--- src/rtl/load_store_unit.sv ---
`default_nettype none
// ============================================================================
// Module   : load_store_unit
// Brief    : Memory-access stage. Takes the decoder's data-access controls,
//            checks alignment, runs one valid/ready bus transaction with
//            byte-lane steering and a timeout, and returns load data
//            right-justified and zero/sign-extended. Stalls the core for the
//            duration of the access.
// Revision : 1.0 - initial release
// ============================================================================
module load_store_unit #(
    parameter int unsigned TIMEOUT_CYCLES = 255
) (
    input  logic        clk,
    input  logic        reset_n_i,
    input  logic        addr_valid_i,
    input  logic        d_we_i,
    input  logic [31:0] addr_i,
    input  logic [3:0]  mask_i,
    input  logic        sext_i,
    input  logic [31:0] wdata_i,
    output logic        stall_o,
    output logic        done_o,
    output logic [31:0] rdata_o,
    output logic        misalign_o,
    output logic        bus_err_o,
    output logic        bus_valid_o,
    output logic        bus_we_o,
    output logic [31:0] bus_addr_o,
    output logic [3:0]  bus_wstrb_o,
    output logic [31:0] bus_wdata_o,
    input  logic        bus_ready_i,
    input  logic [31:0] bus_rdata_i
);

    // Counter is at least 8 bits and grows if the timeout needs more.
    localparam int unsigned c_CNT_W =
        ($clog2(TIMEOUT_CYCLES + 1) > 8) ? $clog2(TIMEOUT_CYCLES + 1) : 8;
    localparam logic [c_CNT_W-1:0] c_TIMEOUT = c_CNT_W'(TIMEOUT_CYCLES);

    typedef enum logic [1:0] {
        S_IDLE = 2'd0,
        S_BUS  = 2'd1,
        S_DONE = 2'd2
    } state_e;

    state_e               state_q;
    logic [c_CNT_W-1:0]   cnt_q;
    logic [1:0]           off_q;
    logic [3:0]           mask_q;
    logic                 sext_q;
    logic                 done_q;
    logic                 misalign_q;
    logic                 bus_err_q;
    logic [31:0]          rdata_q;
    logic                 bus_valid_q;
    logic                 bus_we_q;
    logic [31:0]          bus_addr_q;
    logic [3:0]           bus_wstrb_q;
    logic [31:0]          bus_wdata_q;

    logic                 req_aligned;
    logic [31:0]          rdata_shift;
    logic [31:0]          load_data;
    logic                 timeout_hit;

    // Alignment check: only byte, half and word masks are legal.
    always_comb begin
        req_aligned = 1'b0;
        case (mask_i)
            4'b0001: req_aligned = 1'b1;
            4'b0011: req_aligned = ~addr_i[0];
            4'b1111: req_aligned = (addr_i[1:0] == 2'b00);
            default: req_aligned = 1'b0;
        endcase
    end

    // Right-justify the returned lane, then trim and extend to access width.
    always_comb begin
        rdata_shift = bus_rdata_i >> {off_q, 3'b000};
        load_data   = rdata_shift;
        case (mask_q)
            4'b0001: load_data = {{24{sext_q & rdata_shift[7]}},  rdata_shift[7:0]};
            4'b0011: load_data = {{16{sext_q & rdata_shift[15]}}, rdata_shift[15:0]};
            default: load_data = rdata_shift;
        endcase
    end

    // A zero timeout parameter disables the abort entirely.
    assign timeout_hit = (TIMEOUT_CYCLES != 0) && (cnt_q == c_TIMEOUT);

    // Access sequencer with registered bus and status outputs.
    always_ff @(posedge clk) begin
        if (!reset_n_i) begin
            state_q     <= S_IDLE;
            cnt_q       <= '0;
            off_q       <= 2'b00;
            mask_q      <= 4'b0000;
            sext_q      <= 1'b0;
            done_q      <= 1'b0;
            misalign_q  <= 1'b0;
            bus_err_q   <= 1'b0;
            rdata_q     <= '0;
            bus_valid_q <= 1'b0;
            bus_we_q    <= 1'b0;
            bus_addr_q  <= '0;
            bus_wstrb_q <= 4'b0000;
            bus_wdata_q <= '0;
        end else begin
            case (state_q)
                S_IDLE: begin
                    if (addr_valid_i) begin
                        if (req_aligned) begin
                            state_q     <= S_BUS;
                            cnt_q       <= '0;
                            off_q       <= addr_i[1:0];
                            mask_q      <= mask_i;
                            sext_q      <= sext_i;
                            bus_valid_q <= 1'b1;
                            bus_we_q    <= d_we_i;
                            bus_addr_q  <= {addr_i[31:2], 2'b00};
                            bus_wstrb_q <= mask_i << addr_i[1:0];
                            bus_wdata_q <= wdata_i << {addr_i[1:0], 3'b000};
                        end else begin
                            // Illegal request completes immediately, bus untouched.
                            state_q    <= S_DONE;
                            done_q     <= 1'b1;
                            misalign_q <= 1'b1;
                            rdata_q    <= '0;
                        end
                    end
                end
                S_BUS: begin
                    if (bus_ready_i) begin
                        // Ready takes priority over a coincident timeout.
                        state_q     <= S_DONE;
                        bus_valid_q <= 1'b0;
                        done_q      <= 1'b1;
                        rdata_q     <= bus_we_q ? '0 : load_data;
                    end else if (timeout_hit) begin
                        state_q     <= S_DONE;
                        bus_valid_q <= 1'b0;
                        done_q      <= 1'b1;
                        bus_err_q   <= 1'b1;
                        rdata_q     <= '0;
                    end else begin
                        cnt_q <= cnt_q + c_CNT_W'(1);
                    end
                end
                S_DONE: begin
                    // Single-cycle completion; request is not re-sampled here.
                    state_q    <= S_IDLE;
                    done_q     <= 1'b0;
                    misalign_q <= 1'b0;
                    bus_err_q  <= 1'b0;
                end
                default: begin
                    state_q <= S_IDLE;
                end
            endcase
        end
    end

    assign stall_o     = addr_valid_i & ~done_q;
    assign done_o      = done_q;
    assign rdata_o     = rdata_q;
    assign misalign_o  = misalign_q;
    assign bus_err_o   = bus_err_q;
    assign bus_valid_o = bus_valid_q;
    assign bus_we_o    = bus_we_q;
    assign bus_addr_o  = bus_addr_q;
    assign bus_wstrb_o = bus_wstrb_q;
    assign bus_wdata_o = bus_wdata_q;

endmodule
`default_nettype wire

--- config.mk ---
export PLATFORM = ihp-sg13g2
export DESIGN_NAME = load_store_unit
export DESIGN_NICKNAME = d
export VERILOG_FILES = /design/src/rtl/load_store_unit.sv
export SDC_FILE = /design/constraint.sdc
export NUM_CORES = 1
export LEC_CHECK = 0
export BUFFER_PORTS_ARGS = -buffer_cell sg13g2_buf_2
export CORE_ASPECT_RATIO = 0.75
export CORE_UTILIZATION = 55
export DETAILED_ROUTE_END_ITERATION = 8
export PLACE_DENSITY = 0.95
export SLEW_MARGIN = 20
export SYNTH_ARGS = -nofsm -noshare
export SYNTH_HDL_FRONTEND = slang
export SYNTH_SLANG_ARGS = --single-unit
--- constraint.sdc ---
create_clock -name clk -period 3.4 [get_ports clk]
set_input_delay 0.68 -clock clk [delete_from_list [all_inputs] [get_ports clk]]
set_output_delay 0.68 -clock clk [all_outputs]
set_load 0.02 [all_outputs]
* Word level (Yosys, flattened, before mapping)
Cells that the tools add are included.
** Storage, ports and cells
- Flip-flop bits (word level) :: 120
- Bits in latches :: 0
- Bits in writable memories :: 0
- Bits in read-only memories :: 0
- Input bits :: 106
- Memories :: 0
** Operators by class
- Add/sub/neg operators :: 1
- $mul :: 0
- Div/mod/pow operators :: 0
- Magnitude comparators :: 0
- Equality and inequality tests :: 15
- Shift operators :: 3
- Muxes and demuxes :: 31
- Bitwise logic cells :: 5
- Reductions and logical operators :: 14
** Operators by type and width (number)
- $mux 32 :: 5
- $pmux 32 s2 :: 2
- $mux 8 :: 4
- $shl 32x5->32 :: 1
- $shr 32x5->32 :: 1
- $pmux 8 s2 :: 1
- $ne 2x2->1 const B :: 6
- $reduce_and 4->1 :: 3
- $mux 1 :: 9
- $reduce_and 3->1 :: 3
- $add 8x1->8 const B :: 1
- $eq 4x1->1 const B :: 2
- $eq 4x2->1 const B :: 2
- $eq 8x8->1 const B :: 1
- $mux 2 :: 4
- $pmux 1 s2 :: 3
- $pmux 1 s3 :: 2
- $reduce_bool 2->1 :: 3
- $reduce_and 5->1 :: 1
- $eq 4x4->1 const B :: 1
- $logic_not 2->1 :: 2
- $pmux 2 s2 :: 1
- $shl 4x2->4 :: 1
- $and 1x1->1 :: 3
- other kinds (6) :: 7

* Longest topological paths before layout
Gate-level depths: netlist (run 1).
- Depth after elaboration :: 6
- Depth in mapped cells :: 9
- Mapped depth without buffers :: 5

* Worst setup path after synthesis (run 1)
OpenSTA, ideal clock, no wires.
- Path type :: input to register
- Start :: input addr_i[0]
- End :: register rdata_q[10], in the netlist rdata_o[10]
- Data arrival time :: 1570 ps
- Data required time :: 3283 ps
- Slack :: 1713 ps
- Stages :: 9
- Cell sequence :: buf_2 and2_1 or4_1 and2_1 buf_4 o21ai_1 buf_4 buf_8 a21o_1
** Between the ends
- Word-level cells in the longest chain between the ends :: 4
** Ends and longest elaborated chain
- start: declaration :: RTL line 18 : input logic [31:0] addr_i,
- $logic_not 2->1 / $not 1->1 (equally long branches) :: RTL line 73, 72
- $pmux 1 s3 (*) :: RTL line 70 : case (mask_i)
- $ne 2x2->1 (no line) (*)
- $reduce_and 4->1 (no line) (*)
- end signal: assignment :: RTL line 139 : rdata_q <= bus_we_q ? '0 : load_data;
- end: declaration :: RTL line 55 : logic [31:0] rdata_q;
Mark *: on every way between the ends. The rest lies on a longest branch, timed or not.
A chain may end at the register's enable or synchronous reset.

* Worst setup path in the final report (run 1)
- Start :: input addr_i[1]
- End :: register bus_addr_q[3], in the netlist bus_addr_o[3]
** Between the ends
- Word-level cells in the longest chain between the ends :: 3
** Ends and longest elaborated chain
- $logic_not 2->1 :: RTL line 73 : 4'b1111: req_aligned = (addr_i[1:0] == 2'b00);
- $pmux 1 s3 :: RTL line 70
- $reduce_and 3->1 (no line)
- end signal: assignment :: RTL line 121 : bus_addr_q <= {addr_i[31:2], 2'b00};
- end: declaration :: RTL line 58 : logic [31:0] bus_addr_q;
No other way between the ends.

==> impl_results.md, run 1 <==
- Buffers on Ports: 209
- Cell type group with the largest total delay on the critical path: buffers and inverters
- Switching part of the total power: 17.0%
- Ports: 212
- Vias: 6251
- Insertion delay of the later-clocked pin in the worst-skew pair: 0.37 ns
- Standard cell with the maximum stage delay on the critical path: sg13g2_nand4_1
- Final routed wire length divided by cell count: 27.1 microns
- Relative contribution of the clock network to total power: 47.5%
- Detailed Route WL: 28900 microns
- Vias in the first global route: 6327
- Switching pwr: 702 uW
- Pin slew with the least headroom to its limit: 0.440 ns
- Crit Path Max Fanout: 8
- Die outline area: 31900 sq um
- Share of cells above drive strength 1: 24.6%
- Area fraction in and, or, nand and nor cells after synthesis: 17.9%
- Class of the tightest hold or removal check: reg -> reg
- XOR/XNOR Fraction of Synth Area: 0%
- Combined buffer and inverter count along the critical path: 5
- Max-cap viol count: 0
- Number of rows created at floorplan: 32
- Total number of clock tree sinks: 120
- Max-slew headroom: 82.4%
- Crit Path Category: in -> reg
- Upper clock frequency limit: 512 MHz
- CP Data Required Time: 3.64 ns
- Global route overflow: 0
- Crit path cell chain: buf_2 -> nor2b_1 -> nand4_1 -> a21oi_2 -> buf_1 -> buf_2 -> buf_1 -> buf_1 -> nand2_1 -> a21oi_1
- Final hold vios: 0
- CP peak stage delay: 0.23 ns
- Detail Route Antenna Nets: 0
- Combinational fraction of design power: 5.4%
- First-pass GRT wire length: 44400 microns
- Seq cells post-synth: 120
- Pwr per Cell Area: 266 nW/um^2
- Crit path time final: 1.95 ns
- Initial antenna violation count: 0
- Number of diodes: 0
- Unrepaired setup endpoints after global routing: no
- Count of mapped cells out of synthesis: 677
- Chip Width: 201 microns
- Fraction of the mapped netlist area in compound gates: 18.1%
- Clock buffers created by TritonCTS: 49
- Critical path arrival: 2.19 ns
- Setup skew after layout: 0.00812 ns
- Setup_tns: 0 ns
- Maximum number of pins on one net before global-route repair: 17
- Cell type with the highest occurrence count on the critical path: sg13g2_buf_1
- CORE AREA: 20000 sq um
- Number of failing setup endpoints in the final timing report: 0
- Final net count: 1167
- Post-synthesis instance area: 11300 sq um
- Violations in the final reports: max-fanout violations
- Cell at the root of the clock tree: sg13g2_buf_8
- Post-cts resize count: 0
- Metal4 wirelength from detailed routing: 1460 microns
- DRC violation count after routing: 0
- Layout Area Growth over Synthesis: 37.3%
- Standby leakage power: 409 nW
- Number of DRC violations after detailed-routing iteration 0: 436
- Length of routed Metal3 wiring: 12300 microns
- Metal2 Wirelength: 15200 microns
- Number of max-fanout violations in the final report: 1
- First-pass iteration count of the detailed router: 4
- Share of the cycle needed by the critical path after routing: 57.5%
- Largest voltage drop on the vdd net: 3670 uV
- Ys flop type: sg13g2_dfrbpq_1
- Total number of H-tree levels: 5
- DP Wirelength: 22000 microns
- Number of tap cells inserted: 0
- Detailed-route vias per instance: 5.86
- Number of buffers inserted by hold repair at cts: 0
- Pins over their slew limit: 0
- Die outline height: 159 microns
- Fraction of the yosys area taken by sequential cells: 51.9%
- Initial Utilization: 56.7%
- Min Hold Slack: 0.284 ns
- Combinational family with the most area after synthesis: compound AO/OA/AOI/OAI gates
- Bufs on Longest Clock Path: 3
- Result of the run: finished, violations left
- Type of origin of the critical path: primary input
- Overall fraction of global-route tracks in use: 12.0%
- Internal cell power: 3.43 mW
- Endpoint class of the critical path: flip-flop
- Number of library cell types mapped by synthesis: 33
- Reg power frac: 47.2%
- TritonCTS clock tree: built
- Multiplexer area fraction after synthesis: 6.12%
- Total of warnings raised by yosys: 1
- Routability Congestion: 0.567
- Post-CTS Setup Inserts: 0
- Post-CTS clock slew at the launch and capture registers of the worst setup and hold paths: 0.02 ns
- Average instance area after synthesis: 16.7 sq um
-- through the flow --
stage                     instances  utilization [%]  setup slack, ns  cell area (sq um)  power [mW]
after global placement         1010             70.0             1.24              14000        2.17
after CTS                      1067             77.8             1.48              15500        4.13
after global routing           1067             77.8             1.33              15500        4.24
after detailed placement       1010             70.0             1.15              14000        2.17
after floorplan                 797                -             1.71              12200        2.09
final                          1067             77.8             1.45              15500        4.13
-- power by group through the flow --
stage          registers, mW  clock network [mW]  logic (mW)
2_1_floorplan           1.97                   0       0.120
3_3_place_gp            1.96                   0       0.205
3_5_place_dp            1.96                   0       0.211
4_1_cts                 1.95                1.97       0.215
5_1_grt                 1.95                2.05       0.243
6_report                1.95                1.96       0.222
-- sequential cells by signal (all words and copies together) (netlist names), 2 cells and up --
signal,cells
cnt_q,8
bus_wdata_o,32
bus_addr_o,30
off_q,2
mask_q,4
bus_wstrb_o,4
state_q,2
rdata_o,32
-- tightest hold or removal path: stages, from the launching register on --
cell	delay, ns
sg13g2_dfrbpq_1	0.17
sg13g2_nand3_1	0.04
sg13g2_o21ai_1	0.04
-- per-layer routing --
metal / global-route usage, % / up-vias / part of all wire (%)
Metal1: - / 3097 / -
Metal2: 30.1 / 2905 / 52
Metal3: 18.3 / 247 / 42
Metal4: 0.600 / 2 / 5.0
Metal5: 0 / - / 0.10
-- area by class of cell --
type                            instances  area, sq um
Clock buffer                           49         1500
Clock inverter                          8         43.5
Fill cell                             766         4430
Inverter                               21          114
Multi-Input combinational cell        477         4770
Sequential cell                       120         5880
Tie cell                              122          885
Timing Repair Buffer                  270         2340
-- Yosys cell counts (18+ instances only) --
cell type / instances / area [sq um]
sg13g2_a21o_1: 44 / 559
sg13g2_a21oi_1: 80 / 726
sg13g2_buf_1: 33 / 240
sg13g2_dfrbpq_1: 120 / 5880
sg13g2_inv_1: 21 / 114
sg13g2_mux2_1: 34 / 617
sg13g2_nand2_1: 118 / 856
sg13g2_nand3_1: 26 / 236
sg13g2_nor2_1: 18 / 131
sg13g2_nor2b_1: 32 / 290
sg13g2_o21ai_1: 51 / 463
-- worst paths after layout --
check	from	endpoint	slack [ns]	cells after the start
max reg2reg	cnt_q[2]$_SDFFE_PN0P_	rdata_o[26]$_SDFFE_PN0P_	1.66	8
max	addr_i[1]	bus_addr_o[3]$_SDFFE_PN0P_	1.45	10
min	bus_wdata_o[4]$_SDFFE_PN0P_	bus_wdata_o[4]$_SDFFE_PN0P_	0.28	2
min reg2reg	bus_wdata_o[4]$_SDFFE_PN0P_	bus_wdata_o[4]$_SDFFE_PN0P_	0.28	2
-- cells in the final DEF (no fill, tap or decap) --
cell type,instances
sg13g2_a21o_1,44
sg13g2_a21oi_1,80
sg13g2_a21oi_2,1
sg13g2_a221oi_1,16
sg13g2_a22oi_1,5
sg13g2_and2_1,14
sg13g2_and3_1,1
sg13g2_and4_1,1
sg13g2_buf_1,60
sg13g2_buf_16,16
sg13g2_buf_2,210
sg13g2_buf_8,33
sg13g2_dfrbpq_1,120
sg13g2_inv_1,29
sg13g2_mux2_1,34
sg13g2_mux4_1,2
sg13g2_nand2_1,118
sg13g2_nand2_2,1
sg13g2_nand2b_1,8
sg13g2_nand3_1,26
sg13g2_nand3b_1,1
sg13g2_nand4_1,4
sg13g2_nor2_1,18
sg13g2_nor2b_1,32
sg13g2_nor2b_2,1
sg13g2_nor3_1,11
sg13g2_nor4_1,2
sg13g2_nor4_2,1
sg13g2_o21ai_1,51
sg13g2_or3_1,3
sg13g2_or4_1,2
sg13g2_tiehi,120
sg13g2_tielo,2
-- logic make-up after synthesis --
group,Yosys count
simple gates,244
compound gates,197
flops,120
buf+inv,78
mux,36
other cells,2
No activity file was read; power rests on OpenSTA's default activity.
==> run 2, diff against run 1 <==
- ABC_AREA: not set -> 1
- CORE_UTILIZATION: 55 -> 53
- PLACE_DENSITY: 0.95 -> 0.92
- clock period: 3.4 -> 1.8 ns (I/O delays scaled with it)
==> impl_results.md, run 2 <==
- Result of the run: finished, violations left
- Violations in the final reports: max-fanout violations
- Fraction of the yosys area taken by sequential cells: 49.6%
- Most area-consuming cells after synthesis: sg13g2_dfrbpq_1 50%, sg13g2_a21oi_1 9.9%, sg13g2_o21ai_1 8.9%
- Internal cell power: 6.64 mW
- Number of max-fanout violations in the final report: 1
- Switching part of the total power: 18.5%
- Insertion delay of the later-clocked pin in the worst-skew pair: 0.36 ns
- Critical path arrival: 1.79 ns
- Pin slew with the least headroom to its limit: 0.257 ns
- DP Wirelength: 24000 microns
- Share of cells above drive strength 1: 24.9%
- Metal2 Wirelength: 15600 microns
- Number of buffers inserted by hold repair at cts: 0
- Top-area cell type share of the netlist area: 49.6%
- Number of library cell types mapped by synthesis: 28
- Post-synthesis instance area: 11900 sq um
- DRC violation count after routing: 0
- Overall fraction of global-route tracks in use: 11.7%
- Post-CTS clock slew at the launch and capture registers of the worst setup and hold paths: 0.02 ns
- Cell at the root of the clock tree: sg13g2_buf_8
- Number of tap cells inserted: 0
- Bufs on Longest Clock Path: 3
- Maximum number of pins on one net before global-route repair: 17
- Buffers on Ports: 209
- Minimum setup slack among reg-to-reg paths: 0.24 ns
- Crit Path Max Fanout: 8
- Metal4 wirelength from detailed routing: 1510 microns
- Routability Congestion: 0.607
- Detail Route Antenna Nets: 0
- Switching pwr: 1.51 mW
- R2R Path Start: cnt_q[0]$_SDFFE_PN0P_
- Area of all placed cells without fillers: 16200 sq um
- Hold path cells: 3
- Vias in the first global route: 6728
- Seq cells post-synth: 120
- Upper clock frequency limit: 640 MHz
- Total number of H-tree levels: 5
- Crit Path Category: reg -> reg
- Total of warnings raised by yosys: 1
- Worst Hold Path EP: sext_q$_SDFFE_PN0P_
- Ys flop type: sg13g2_dfrbpq_1
- Detailed-route vias per instance: 5.51
- Most used standard cells in the synthesized netlist: 129 x sg13g2_a21oi_1, 120 x sg13g2_dfrbpq_1, 117 x sg13g2_nand2_1, 117 x sg13g2_o21ai_1, 91 x sg13g2_inv_1
- Class of the tightest hold or removal check: in -> reg
- Detailed Route WL: 30300 microns
- Total number of clock tree sinks: 120
- Initial antenna violation count: 0
- Number of rows created at floorplan: 33
- Total cell area at the placement stage: 14700 sq um
- Clock buffers created by TritonCTS: 49
- Ports: 212
- Chip Width: 208 microns
- Final net count: 1331
- Die outline area: 34200 sq um
- Vias: 6785
- Share of the cycle needed by the critical path after routing: 86.8%
- Initial Utilization: 55.2%
- Number of failing setup endpoints in the final timing report: 0
- Max-cap viol count: 0
- Crit path time final: 1.56 ns
- Commonest cells after routing, fill and taps aside: 214 x sg13g2_buf_2, 129 x sg13g2_a21oi_1, 120 x sg13g2_dfrbpq_1, 120 x sg13g2_tiehi
- Final hold vios: 0
- Hold path startpoint: sext_i
- Pwr per Cell Area: 501 nW/um^2
- Layout Area Growth over Synthesis: 37.0%
- CORE AREA: 21500 sq um
- Critical register-to-register path endpoint: rdata_o[31]$_SDFFE_PN0P_
- Average instance area after synthesis: 14.5 sq um
- Count of mapped cells out of synthesis: 817
- Pins over their slew limit: 0
- Most common cell in the netlist: sg13g2_a21oi_1
- Leading cell type in the layout, fill and taps excluded: sg13g2_buf_2
- Unrepaired setup endpoints after global routing: no
- Standby leakage power: 445 nW
- Setup skew after layout: 0.00660 ns
- Number of DRC violations after detailed-routing iteration 0: 408
- Combinational fraction of design power: 8.4%
- Reg power frac: 46.3%
- Die outline height: 165 microns
- Worst R2R Path Depth: 10
- Setup_tns: 0 ns
- Endpoint class of the critical path: flip-flop
- Largest voltage drop on the vdd net: 7070 uV
- Global route overflow: 0
- Type of origin of the critical path: flip-flop
- CP Data Required Time: 2.03 ns
- Max-slew headroom: 89.7%
- Number of diodes: 0
- Length of routed Metal3 wiring: 13200 microns
- Relative contribution of the clock network to total power: 45.3%
- TritonCTS clock tree: built
- Final routed wire length divided by cell count: 24.6 microns
- Cell taking the most area after synthesis: sg13g2_dfrbpq_1
- First-pass GRT wire length: 46000 microns
- First-pass iteration count of the detailed router: 5
==> run 2: kinds of logic (layout without fill, tap and decap cells) <==
logic type	after synthesis	in the layout	share of synthesized area (%)
flip-flops	120	120	49.6
buffers and inverters	154	448	9.45
AO/OA/AOI/OAI	259	259	20.2
AND/OR/NAND/NOR	275	275	19.6
other	2	122	0.122
multiplexers	7	7	1.07
==> run 2: cell type report <==
| cell class | instances | area (sq um) |
|---|---|---|
| clock buffers | 49 | 1500 |
| clock inverters | 8 | 43.5 |
| fillers | 966 | 5250 |
| inverters | 94 | 517 |
| multi-input cells | 541 | 4850 |
| flip-flops and latches | 120 | 5880 |
| tie cells | 122 | 885 |
| repair buffers | 297 | 2570 |
==> run 2: power groups by stage <==
stage / sequential (mW) / combinational, mW / clock, mW
2_1_floorplan: 3.83 / 0.385 / 0
5_1_grt: 3.78 / 0.756 / 3.86
3_5_place_dp: 3.80 / 0.657 / 0
3_3_place_gp: 3.79 / 0.638 / 0
4_1_cts: 3.77 / 0.663 / 3.71
6_report: 3.77 / 0.686 / 3.69
==> run 2: critical path, stage by stage, from the launching register on <==
cell,delay (ns)
sg13g2_dfrbpq_1,0.23
sg13g2_nand3_1,0.18
sg13g2_nor3_2,0.16
sg13g2_nand4_1,0.18
sg13g2_nand2_2,0.09
sg13g2_nand3_1,0.11
sg13g2_buf_4,0.11
sg13g2_buf_4,0.09
sg13g2_buf_1,0.14
sg13g2_nand2_1,0.06
sg13g2_a21oi_1,0.08
==> run 2: worst max-delay path by stage <==
stage | slack (ns) | to | depth (start not counted) | from
after floorplan | 0.48 | cnt_q[1]$_SDFFE_PN0P_ | 12 | addr_i[0]
after global placement | 0.17 | bus_wdata_o[29]$_SDFFE_PN0P_ | 8 | addr_i[0]
after detailed placement | 0.07 | bus_wdata_o[27]$_SDFFE_PN0P_ | 11 | addr_i[0]
after CTS | 0.14 | rdata_o[31]$_SDFFE_PN0P_ | 9 | cnt_q[0]$_SDFFE_PN0P_
after global routing | 0.10 | rdata_o[31]$_SDFFE_PN0P_ | 10 | cnt_q[0]$_SDFFE_PN0P_
final | 0.24 | rdata_o[31]$_SDFFE_PN0P_ | 10 | cnt_q[0]$_SDFFE_PN0P_
==> run 2: per-layer routing <==
layer   part of all wire [%]  global-route usage, %
Metal2                    52                   29.5
Metal5                 0.082                      0
Metal3                    43                   18.4
Metal4                   5.0                  0.223
==> run 2: repair_timing <==
action | CTS | global route
setup endpoints to repair | 0 | 8
resized for setup | 0 | 0
setup buffers | 0 | 3
==> run 2: metrics by stage <==
step / std cells / hold WS (ns) / utilization, % / setup slack (ns) / total power, mW
final: 1231 / 0.208 / 75.6 / 0.237 / 8.14
after global routing: 1231 / 0.187 / 75.6 / 0.102 / 8.39
after CTS: 1228 / 0.184 / 75.5 / 0.139 / 8.14
after detailed placement: 1171 / 0.282 / 68.3 / 0.0750 / 4.46
after global placement: 1171 / 0.276 / 68.3 / 0.171 / 4.43
after floorplan: 937 / 0.265 / - / 0.482 / 4.22
